==> src/rtl/mem_arb_pkg.sv <==
`default_nettype none
// ============================================================================
// Module   : mem_arb_pkg
// Purpose  : Shared types and default widths for the RAM port arbiter.
// Revision : 1.0  initial release
// ============================================================================
package mem_arb_pkg;

    localparam int unsigned c_ADDR_W = 16;
    localparam int unsigned c_DATA_W = 16;

    typedef enum logic {
        PORT_A = 1'b0,
        PORT_B = 1'b1
    } port_t;

    typedef struct packed {
        logic  valid;
        port_t port;
    } rd_tag_t;

endpackage
`default_nettype wire

==> src/rtl/arb_grant_logic.sv <==
`default_nettype none
// ============================================================================
// Module   : arb_grant_logic
// Purpose  : Winner selection between ports A and B (round-robin or
//            A-priority with a B starvation guard).
// Revision : 1.0  initial release
// ============================================================================
module arb_grant_logic
    import mem_arb_pkg::*;
#(
    parameter bit          RR_MODE      = 1'b1,
    parameter int unsigned STARVE_LIMIT = 4
) (
    input  logic clock,
    input  logic reset,
    input  logic a_req,
    input  logic b_req,
    output logic a_gnt,
    output logic b_gnt
);

    localparam logic [3:0] c_LIMIT = 4'(STARVE_LIMIT);

    port_t      last_winner_q, last_winner_d;
    logic [3:0] starve_cnt_q,  starve_cnt_d;
    logic       w_contend;
    logic       w_b_wins;

    always_comb begin
        w_contend = a_req & b_req;
        if (RR_MODE) begin
            w_b_wins = (last_winner_q == PORT_A);
        end else begin
            w_b_wins = (starve_cnt_q == c_LIMIT);
        end

        a_gnt = 1'b0;
        b_gnt = 1'b0;
        if (!reset) begin
            if (w_contend) begin
                a_gnt = ~w_b_wins;
                b_gnt = w_b_wins;
            end else begin
                a_gnt = a_req;
                b_gnt = b_req;
            end
        end
    end

    // Only contended cycles decide who goes next; solo grants leave history alone.
    always_comb begin
        last_winner_d = last_winner_q;
        if (w_contend && !reset) begin
            last_winner_d = b_gnt ? PORT_B : PORT_A;
        end

        starve_cnt_d = 4'd0;
        if (b_req && !b_gnt) begin
            starve_cnt_d = (starve_cnt_q == c_LIMIT) ? c_LIMIT : starve_cnt_q + 4'd1;
        end
    end

    always_ff @(posedge clock) begin
        if (reset) begin
            last_winner_q <= PORT_B;
            starve_cnt_q  <= 4'd0;
        end else begin
            last_winner_q <= last_winner_d;
            starve_cnt_q  <= starve_cnt_d;
        end
    end

endmodule
`default_nettype wire

==> src/rtl/mem_port_arbiter.sv <==
`default_nettype none
// ============================================================================
// Module   : mem_port_arbiter
// Purpose  : Shares one single-port RAM between the pipeline (A) and a
//            secondary requester (B); muxes RAM pins and routes read data.
// Revision : 1.0  initial release
// ============================================================================
module mem_port_arbiter
    import mem_arb_pkg::*;
#(
    parameter int unsigned ADDR_W       = c_ADDR_W,
    parameter int unsigned DATA_W       = c_DATA_W,
    parameter bit          RR_MODE      = 1'b1,
    parameter int unsigned STARVE_LIMIT = 4
) (
    input  logic              clock,
    input  logic              reset,
    input  logic              a_req,
    input  logic              a_we,
    input  logic [ADDR_W-1:0] a_addr,
    input  logic [DATA_W-1:0] a_wdata,
    output logic              a_ready,
    output logic              a_rvalid,
    output logic [DATA_W-1:0] a_rdata,
    input  logic              b_req,
    input  logic              b_we,
    input  logic [ADDR_W-1:0] b_addr,
    input  logic [DATA_W-1:0] b_wdata,
    output logic              b_ready,
    output logic              b_rvalid,
    output logic [DATA_W-1:0] b_rdata,
    output logic [ADDR_W-1:0] ram_address,
    output logic [DATA_W-1:0] ram_data,
    output logic              ram_rden,
    output logic              ram_wren,
    input  logic [DATA_W-1:0] ram_q
);

    logic              w_a_gnt;
    logic              w_b_gnt;
    logic [ADDR_W-1:0] addr_q;
    logic [DATA_W-1:0] data_q;
    rd_tag_t           tag_q, tag_d;

    arb_grant_logic #(
        .RR_MODE      (RR_MODE),
        .STARVE_LIMIT (STARVE_LIMIT)
    ) u_grant (
        .clock (clock),
        .reset (reset),
        .a_req (a_req),
        .b_req (b_req),
        .a_gnt (w_a_gnt),
        .b_gnt (w_b_gnt)
    );

    // Pins follow the winner combinationally so an uncontended access is taken this cycle.
    always_comb begin
        ram_address = addr_q;
        ram_data    = data_q;
        ram_wren    = 1'b0;
        ram_rden    = 1'b0;
        if (w_a_gnt) begin
            ram_address = a_addr;
            ram_data    = a_wdata;
            ram_wren    = a_we;
            ram_rden    = ~a_we;
        end else if (w_b_gnt) begin
            ram_address = b_addr;
            ram_data    = b_wdata;
            ram_wren    = b_we;
            ram_rden    = ~b_we;
        end
    end

    always_comb begin
        tag_d.valid = (w_a_gnt & ~a_we) | (w_b_gnt & ~b_we);
        tag_d.port  = w_b_gnt ? PORT_B : PORT_A;
    end

    always_ff @(posedge clock) begin
        if (reset) begin
            addr_q <= '0;
            data_q <= '0;
            tag_q  <= '{valid: 1'b0, port: PORT_A};
        end else begin
            addr_q <= ram_address;
            data_q <= ram_data;
            tag_q  <= tag_d;
        end
    end

    always_comb begin
        a_ready  = w_a_gnt;
        b_ready  = w_b_gnt;
        a_rvalid = tag_q.valid && (tag_q.port == PORT_A);
        b_rvalid = tag_q.valid && (tag_q.port == PORT_B);
        a_rdata  = a_rvalid ? ram_q : '0;
        b_rdata  = b_rvalid ? ram_q : '0;
    end

endmodule
`default_nettype wire

==> config.mk <==
export PLATFORM = asap7
export DESIGN_NAME = mem_port_arbiter
export DESIGN_NICKNAME = d
export VERILOG_FILES = /design/src/rtl/mem_arb_pkg.sv /design/src/rtl/arb_grant_logic.sv /design/src/rtl/mem_port_arbiter.sv
export SDC_FILE = /design/constraint.sdc
export NUM_CORES = 1
export LEC_CHECK = 0
export BUFFER_PORTS_ARGS = -buffer_cell BUFx2_ASAP7_75t_R
export CAP_MARGIN = 30
export CORE_UTILIZATION = 43
export CORNER = BC
export DETAILED_ROUTE_END_ITERATION = 8
export PLACE_DENSITY = 0.78
export RECOVER_POWER = 100
export SLEW_MARGIN = 40
export SYNTH_ARGS = -nofsm -noshare
export SYNTH_HDL_FRONTEND = slang
export SYNTH_SLANG_ARGS = --single-unit
==> constraint.sdc <==
# times in ps, capacitances in fF
create_clock -name clock -period 154 [get_ports clock]
set_input_delay 7.7 -clock clock [delete_from_list [all_inputs] [get_ports clock]]
set_output_delay 7.7 -clock clock [all_outputs]
set_load 2 [all_outputs]
==> key figures, run 1 <==
Status
  – Status: finished, violations left
  – Failing checks: negative setup slack

Routing
  – Avg WL per Cell: ~2.1 um
  – Via Count: 5,048
  – First-pass DRT Iterations: 4
  – DR DRC count: 0
  – DR vias/cell: 7.07
  – Post-DRT Antenna Nets: 0
  – DR iter-0 viols: just under 90
  – Post-Route WL: 1.49 mm

Global route
  – Vias in the first global route: about 5,000
  – First-pass GRT wire length: ~2.3 mm
  – GR Overflow Total: 0
  – Global-route usage over all layers: 0.104
  – Largest net degree at the start of global routing: 44

Worst setup path
  – Critical-path cell list: BUFx6f > BUFx6f > OA211x2 > AO22x1 > BUFx3
  – Slowest cell on crit path: DFFHQNx1
  – Max incr delay on CP: approximately 47 ps
  – CP Data Required Time: between 100 and 150 ps
  – Arrival @ worst endpoint: 185 ps
  – Critical path class: reg2out
  – CP Launch Type: register
  – Worst reg2reg setup slack: -4 ps
  – Max Fanout on Critical Path: 6
  – Critical Path End Type: output pin
  – Most used cell, CP: BUFx6f

Clock network
  – Clk Latency, worst-skew pair: 41 ps
  – Deepest clock path buffer count: 2
  – H-tree depth: 2
  – Num CTS Buffers: 5
  – CTS tree: done
  – Sink Count: 35
  – CTS Root Cell: BUFx4
  – Clock slew at reported path FFs: between 15 and 20 ps

STA
  – Tmin final: approximately 190 ps
  – Clock skew: roughly 1.2 ps
  – Slew headroom: 0.781
  – RSZ-0062 raised after global routing: yes
  – Max Clk Rate: approximately 5200 MHz
  – Setup violators final: between 70 and 80
  – WHS: 0.276 ps
  – Tcrit/Tclk final: 1.25
  – Tightest Pin Transition: between 60 and 70 ps
  – Fin worst setup slack: -38.4 ps
  – Final Hold Fails: 0
  – Total Neg Setup Slack: -1576 ps
  – Pins Over Slew Limit: 0

Synth
  – Synthesized area: between 50 and 60 um2
  – Yosys cell types: 19
  – Synth Instances: 389
  – Syn avg cell area: 0.133 um2
  – Syn nets: approximately 480
  – Flops & latches, synth: 35
  – Yosys Warn Count: 1
  – Register area share after synthesis: 0.198

Placed design
  – GPL Wtd Cong: roughly 0.55
  – Placed insts: just over 600
  – DP HPWL: between 1 and 1.5 mm
  – Post-DP Area: between 60 and 70 um2
  – IO Port Bufs: 155
  – DP Worst Slack: -1.65 ps

Hold path
  – Class of the worst hold path: in2reg

Floorplan
  – DIE AREA: around 170 um2
  – Die Height: 13.0 um
  – Row count: 40
  – Die Wd: roughly 13 um
  – Initial core utilization: 0.438
  – I/O Pins: 156
  – Core area: about 120 um2

Pwr
  – Maximum VDD drop: 8650 uV
  – Power Total: roughly 1.2 mW
  – Power per Cell Area: roughly 16,000 nW/um2
  – Leak: 40.4 nW

Cells and area
  – Post-Route Utilization: 0.636
  – Diodes inserted: 0
  – Area Overhead vs Synth: 45.2%
  – Post-route cell area: about 75 um2
  – Share of cells above drive strength 1: 0.555
  – Finished Layout Cells: between 700 and 800
  – Nets: about 700

Job
  – Max-Cap Viols: 0
[Yosys cell counts (all sizes together)]
library cell | count | area share
XNOR2 | 1 | 0.0031
DFFHQN | 35 | 0.20
AND2 | 17 | 0.029
AND3 | 17 | 0.029
NOR3 | 32 | 0.099
AO22 | 3 | 0.0076
OA211 | 2 | 0.0045
AOI211 | 32 | 0.11
NAND2 | 3 | 0.0062
AO31 | 32 | 0.14
AO32 | 64 | 0.14
INV | 37 | 0.032
NOR2 | 66 | 0.11
BUF | 48 | 0.083
[timing repair]
item	CTS	global route
endpoints found under the setup margin	70	70
cloned	8	1
hold buffers	42	0
gates resized for setup	80	14
pin swaps	51	38
setup buffers	22	10
endpoints found under the hold margin	29	0
[worst paths after layout]
| check | from | to | cells past startpoint |
|---|---|---|---|
| hold reg to reg | data_q[8]$_SDFF_PP0_ | data_q[8]$_SDFF_PP0_ | 2 |
| setup / recovery | u_grant.last_winner_q$_SDFFE_PP1P_ | ram_rden | 5 |
| hold / removal | a_wdata[1] | data_q[1]$_SDFF_PP0_ | 4 |
| setup reg to reg | u_grant.last_winner_q$_SDFFE_PP1P_ | addr_q[12]$_SDFF_PP0_ | 6 |
[critical path: cells and delay by family, from the launching register on]
| family | cells | cell delay, ps |
|---|---|---|
| compound gates | 2 | 45 |
| flops | 1 | 47 |
| buf+inv | 3 | 50 |
[logic make-up after synthesis]
kind of cell    share of synthesized area
compound gates                      0.410
xor+xnor                          0.00311
buf+inv                             0.115
flops                               0.198
simple gates                        0.275
[final cells by class]
| type | instances | area, um2 |
|---|---|---|
| clock buffers | 6 | 0.583 |
| clock inverters | 2 | 0.146 |
| fillers | 567 | 42.8 |
| inverters | 37 | 1.69 |
| multi-input cells | 271 | 36.0 |
| flip-flops and latches | 35 | 10.2 |
| well taps | 80 | 2.33 |
| repair buffers | 281 | 23.8 |
| repair inverters | 2 | 0.131 |
[report_power, final]
part / total, mW / internal, mW / switching [mW]
logic: 0.604 / 0.307 / 0.297
clock network: 0.223 / 0.0930 / 0.130
registers: 0.388 / 0.374 / 0.0141
[registers in the layout (all words and copies together), names as in the netlist]
signal / flops
u_grant.last_winner_q: 1
addr_q: 16
data_q: 16
tag_q: 2
[layer usage]
layer	GRT usage	part of all wire	wire, um	vias to the layer above
M7	0	0	0	-
M6	0	0	0	0
M5	0.0351	0.049	73	0
M4	0.0251	0.11	171	93
M3	0.237	0.53	788	386
M2	0.206	0.31	459	2619
M1	-	-	-	1950
[placed cells by master (no fill, tap or decap), types with 3 or more instances in the layout]
cell type	instances
INVx1	35
DFFHQNx1	33
BUFx2	138
INVx3	3
AND2x2	16
BUFx6f	17
BUFx4	5
NOR3x1	32
NOR2x1	65
AO22x1	3
BUFx3	124
AOI211x1	32
AO31x2	32
AND3x1	16
NOR2x2	3
AO32x1	64
No activity file was read; power rests on OpenSTA's default activity.
==> run 2: changes to the inputs <==
--- a/config.mk
+++ b/config.mk
@@ -7,6 +7,7 @@
 export LEC_CHECK = 0
 export BUFFER_PORTS_ARGS = -buffer_cell BUFx2_ASAP7_75t_R
 export CAP_MARGIN = 30
+export CORE_MARGIN = 0.5
 export CORE_UTILIZATION = 43
 export CORNER = BC
 export DETAILED_ROUTE_END_ITERATION = 8
==> run 2 against run 1 <==
Effect of this change:
- the flow still finishes with violations (negative setup slack)
- hold slack better by 0.27 ps
- sequential power about the same
- maximum frequency down 0.42%
- register-to-register slack better by 3 ps
- global-route usage rose by 0.29 points
- sequential share of layout area rose by 0.35 points
- wire length shrank 11%
- clock-buffer cell count unchanged
- critical path depth unchanged
- flip-flop and latch count did not move
- core utilization is 1.6 points lower
- non-clock buffer count decreased by 36
- largest cell class unchanged
- highest routed layer unchanged
==> key figures, run 2 (same netlist as run 1, synthesis figures left out) <==
Status
  – Status: finished, violations left (unchanged)
  – Failing checks: negative setup slack (unchanged)

STA
  – Total Neg Setup Slack: -1528 ps (was -1576 ps)
  – Tmin final: 193 ps (was 192 ps)
  – Setup violators final: 70 (was 73)
  – Max Clk Rate: 5180 MHz (was 5200 MHz)
  – Clock skew: 1.24 ps (was 1.22 ps)
  – Final Hold Fails: 0 (unchanged)
  – RSZ-0062 raised after global routing: yes (unchanged)
  – Tightest Pin Transition: 86.6 ps (was 70.0 ps)
  – WHS: 0.546 ps (was 0.276 ps)
  – Slew headroom: 0.729 (was 0.781)
  – Pins Over Slew Limit: 0 (unchanged)
  – Fin worst setup slack: -39.2 ps (was -38.4 ps)
  – Tcrit/Tclk final: 1.25 (about the same)

Cells and area
  – Diodes inserted: 0 (unchanged)
  – Most common cell after layout, fill and taps aside: BUFx3 (was BUFx2)
  – Top Registers: addr_q x16, data_q x16, tag_q x2 (unchanged)
  – Fill cells: 544 (was 567)
  – Area Overhead vs Synth: 41.5% (was 45.2%)
  – Share of cells above drive strength 1: 0.530 (was 0.555)
  – Finished Layout Cells: 676 (was 714)
  – Most frequent cells in the layout: BUFx3 (122), BUFx2 (99), NOR2x1 (65) (was BUFx2 (138), BUFx3 (124), NOR2x1 (65))
  – Post-route cell area: 73.1 um2 (was 75.0 um2)
  – Nets: 683 (was 719)
  – Post-Route Utilization: 0.620 (was 0.636)

Worst setup path
  – Critical-path cell list: BUFx3 > BUFx6f > OA211x2 > AO22x2 > BUFx3 (was BUFx6f > BUFx6f > OA211x2 > AO22x1 > BUFx3)
  – Max Fanout on Critical Path: 6 (unchanged)
  – Most used cell, CP: BUFx3 (was BUFx6f)
  – Worst reg2reg setup slack: -0.9 ps (was -4 ps)
  – Worst r2r dst: data_q[9]$_SDFF_PP0_ (was addr_q[12]$_SDFF_PP0_)
  – CP Launch Type: register (unchanged)
  – Slowest cell on crit path: DFFHQNx1 (unchanged)
  – Worst Setup EP: ram_rden (unchanged)
  – Crit path launch: u_grant.last_winner_q$_SDFFE_PP1P_ (unchanged)
  – R2R depth: 6 (unchanged)
  – RR Startpoint: u_grant.last_winner_q$_SDFFE_PP1P_ (unchanged)
  – CP Data Required Time: 146 ps (about the same)
  – Critical Path End Type: output pin (unchanged)
  – Arrival @ worst endpoint: 185 ps (about the same)
  – Critical path class: reg2out (unchanged)
  – Max incr delay on CP: 45 ps (was 47 ps)

Clock network
  – H-tree depth: 2 (unchanged)
  – Clk Latency, worst-skew pair: 40 ps (was 41 ps)
  – CTS Root Cell: BUFx4 (unchanged)
  – Num CTS Buffers: 5 (unchanged)
  – Deepest clock path buffer count: 2 (unchanged)
  – CTS tree: done (unchanged)
  – Sink Count: 35 (unchanged)
  – Clock slew at reported path FFs: 16 ps (was 19 ps)

Floorplan
  – Row count: 40 (unchanged)
  – I/O Pins: 156 (unchanged)
  – DIE AREA: 143 um2 (was 168 um2)
  – Die Wd: 12.0 um (was 13.0 um)
  – Core area: 118 um2 (unchanged)
  – Initial core utilization: 0.438 (unchanged)
  – Die Height: 12.0 um (was 13.0 um)

Placed design
  – DP Worst Slack: 1.92 ps (was -1.65 ps)
  – GPL Wtd Cong: 0.558 (was 0.548)
  – Placed insts: 617 (was 623)
  – DP HPWL: 897 um (was 1.01 mm)
  – Post-DP Area: 65.6 um2 (was 65.7 um2)
  – IO Port Bufs: 155 (unchanged)

Routing
  – Post-Route WL: 1.33 mm (was 1.49 mm)
  – DR iter-0 viols: 119 (was 89)
  – M2 Routed Length: 444 um (was 459 um)
  – Avg WL per Cell: 1.96 um (was 2.09 um)
  – First-pass DRT Iterations: 4 (unchanged)
  – DR vias/cell: 7.24 (was 7.07)
  – DR DRC count: 0 (unchanged)
  – M4 WL post-DR: 133 um (was 171 um)
  – Via Count: 4,894 (was 5,048)
  – WL M3: 694 um (was 788 um)
  – Post-DRT Antenna Nets: 0 (unchanged)

Global route
  – M2 usage: 0.218 (was 0.206)
  – Largest net degree at the start of global routing: 52 (was 44)
  – Vias in the first global route: 4,579 (was 5,027)
  – Global-route usage over all layers: 0.107 (was 0.104)
  – Routing usage on M3: 0.246 (was 0.237)
  – First-pass GRT wire length: 2.00 mm (was 2.31 mm)
  – M4 Use GR: 0.0251 (about the same)
  – GR Overflow Total: 0 (unchanged)
  – Most used routing layer: M3 (unchanged)

Pwr
  – Total internal power: 0.767 mW (was 0.774 mW)
  – Power Total: 1.18 mW (was 1.22 mW)
  – Sequential Power Share: 0.327 (was 0.319)
  – Comb pwr share: 0.506 (was 0.497)
  – Proportion of power drawn by the clock network: 0.166 (was 0.184)
  – Leak: 39.8 nW (was 40.4 nW)
  – P_sw: 0.417 mW (was 0.442 mW)
  – Maximum VDD drop: 7970 uV (was 8650 uV)
  – Switching fraction of total power: 0.352 (was 0.363)
  – Power per Cell Area: 16,200 nW/um2 (about the same)

Hold path
  – Class of the worst hold path: in2reg (unchanged)

Job
  – Max-Cap Viols: 0 (unchanged)
## run 2: area by class of cell
type / instances / area, um2 / share of cell area
Timing Repair inverter: 2 / 0.190 / 0.00259
Timing Repair Buffer: 245 / 22.0 / 0.301
Inverter: 37 / 1.69 / 0.0231
Sequential cell: 35 / 10.2 / 0.140
Tap cell: 80 / 2.33 / 0.0319
Multi-Input combinational cell: 271 / 36.1 / 0.494
Clock buffer: 6 / 0.583 / 0.00798
## run 2: worst max-delay path: cells and delay by family, from the launching register on
kind / cells / cell delay (ps)
flip-flops: 1 / 45
buffers and inverters: 3 / 53
AO/OA/AOI/OAI: 2 / 46
## run 2: per-layer routing
| layer | part of all wire | vias to the layer above |
|---|---|---|
| M5 | 0.040 | 0 |
| M7 | 0 | - |
| M2 | 0.34 | 2600 |
| M6 | 0 | 0 |
| M1 | - | 1876 |
| M4 | 0.10 | 92 |
| M3 | 0.52 | 326 |
## run 2: power by group through the flow
stage | Clock (mW) | Sequential [mW] | Combinational, mW
final | 0.197 | 0.388 | 0.599
after detailed placement | 0 | 0.397 | 0.502
after global placement | 0 | 0.395 | 0.496
after floorplan | 0 | 0.394 | 0.342
after global routing | 0.212 | 0.389 | 0.622
after CTS | 0.200 | 0.388 | 0.562
## run 2: worst min path at each step
stage	depth (start not counted)	from	endpoint	slack (ps)
floorplan	2	a_we	tag_q[1]$_SDFF_PP0_	15
global placement	3	a_we	tag_q[1]$_SDFF_PP0_	28
detailed placement	3	a_we	tag_q[1]$_SDFF_PP0_	29
CTS	4	a_wdata[7]	data_q[7]$_SDFF_PP0_	0.05
global route	4	a_wdata[13]	data_q[13]$_SDFF_PP0_	0.3
finish	4	a_wdata[13]	data_q[13]$_SDFF_PP0_	0.5
## run 2: timing repair
action,in CTS,in global routing
hold endpoints to repair,3,4
pin swaps,51,36
setup buffers,19,14
setup endpoints to repair,70,70
cloned,5,5
gates resized for setup,81,32
hold buffers,6,4
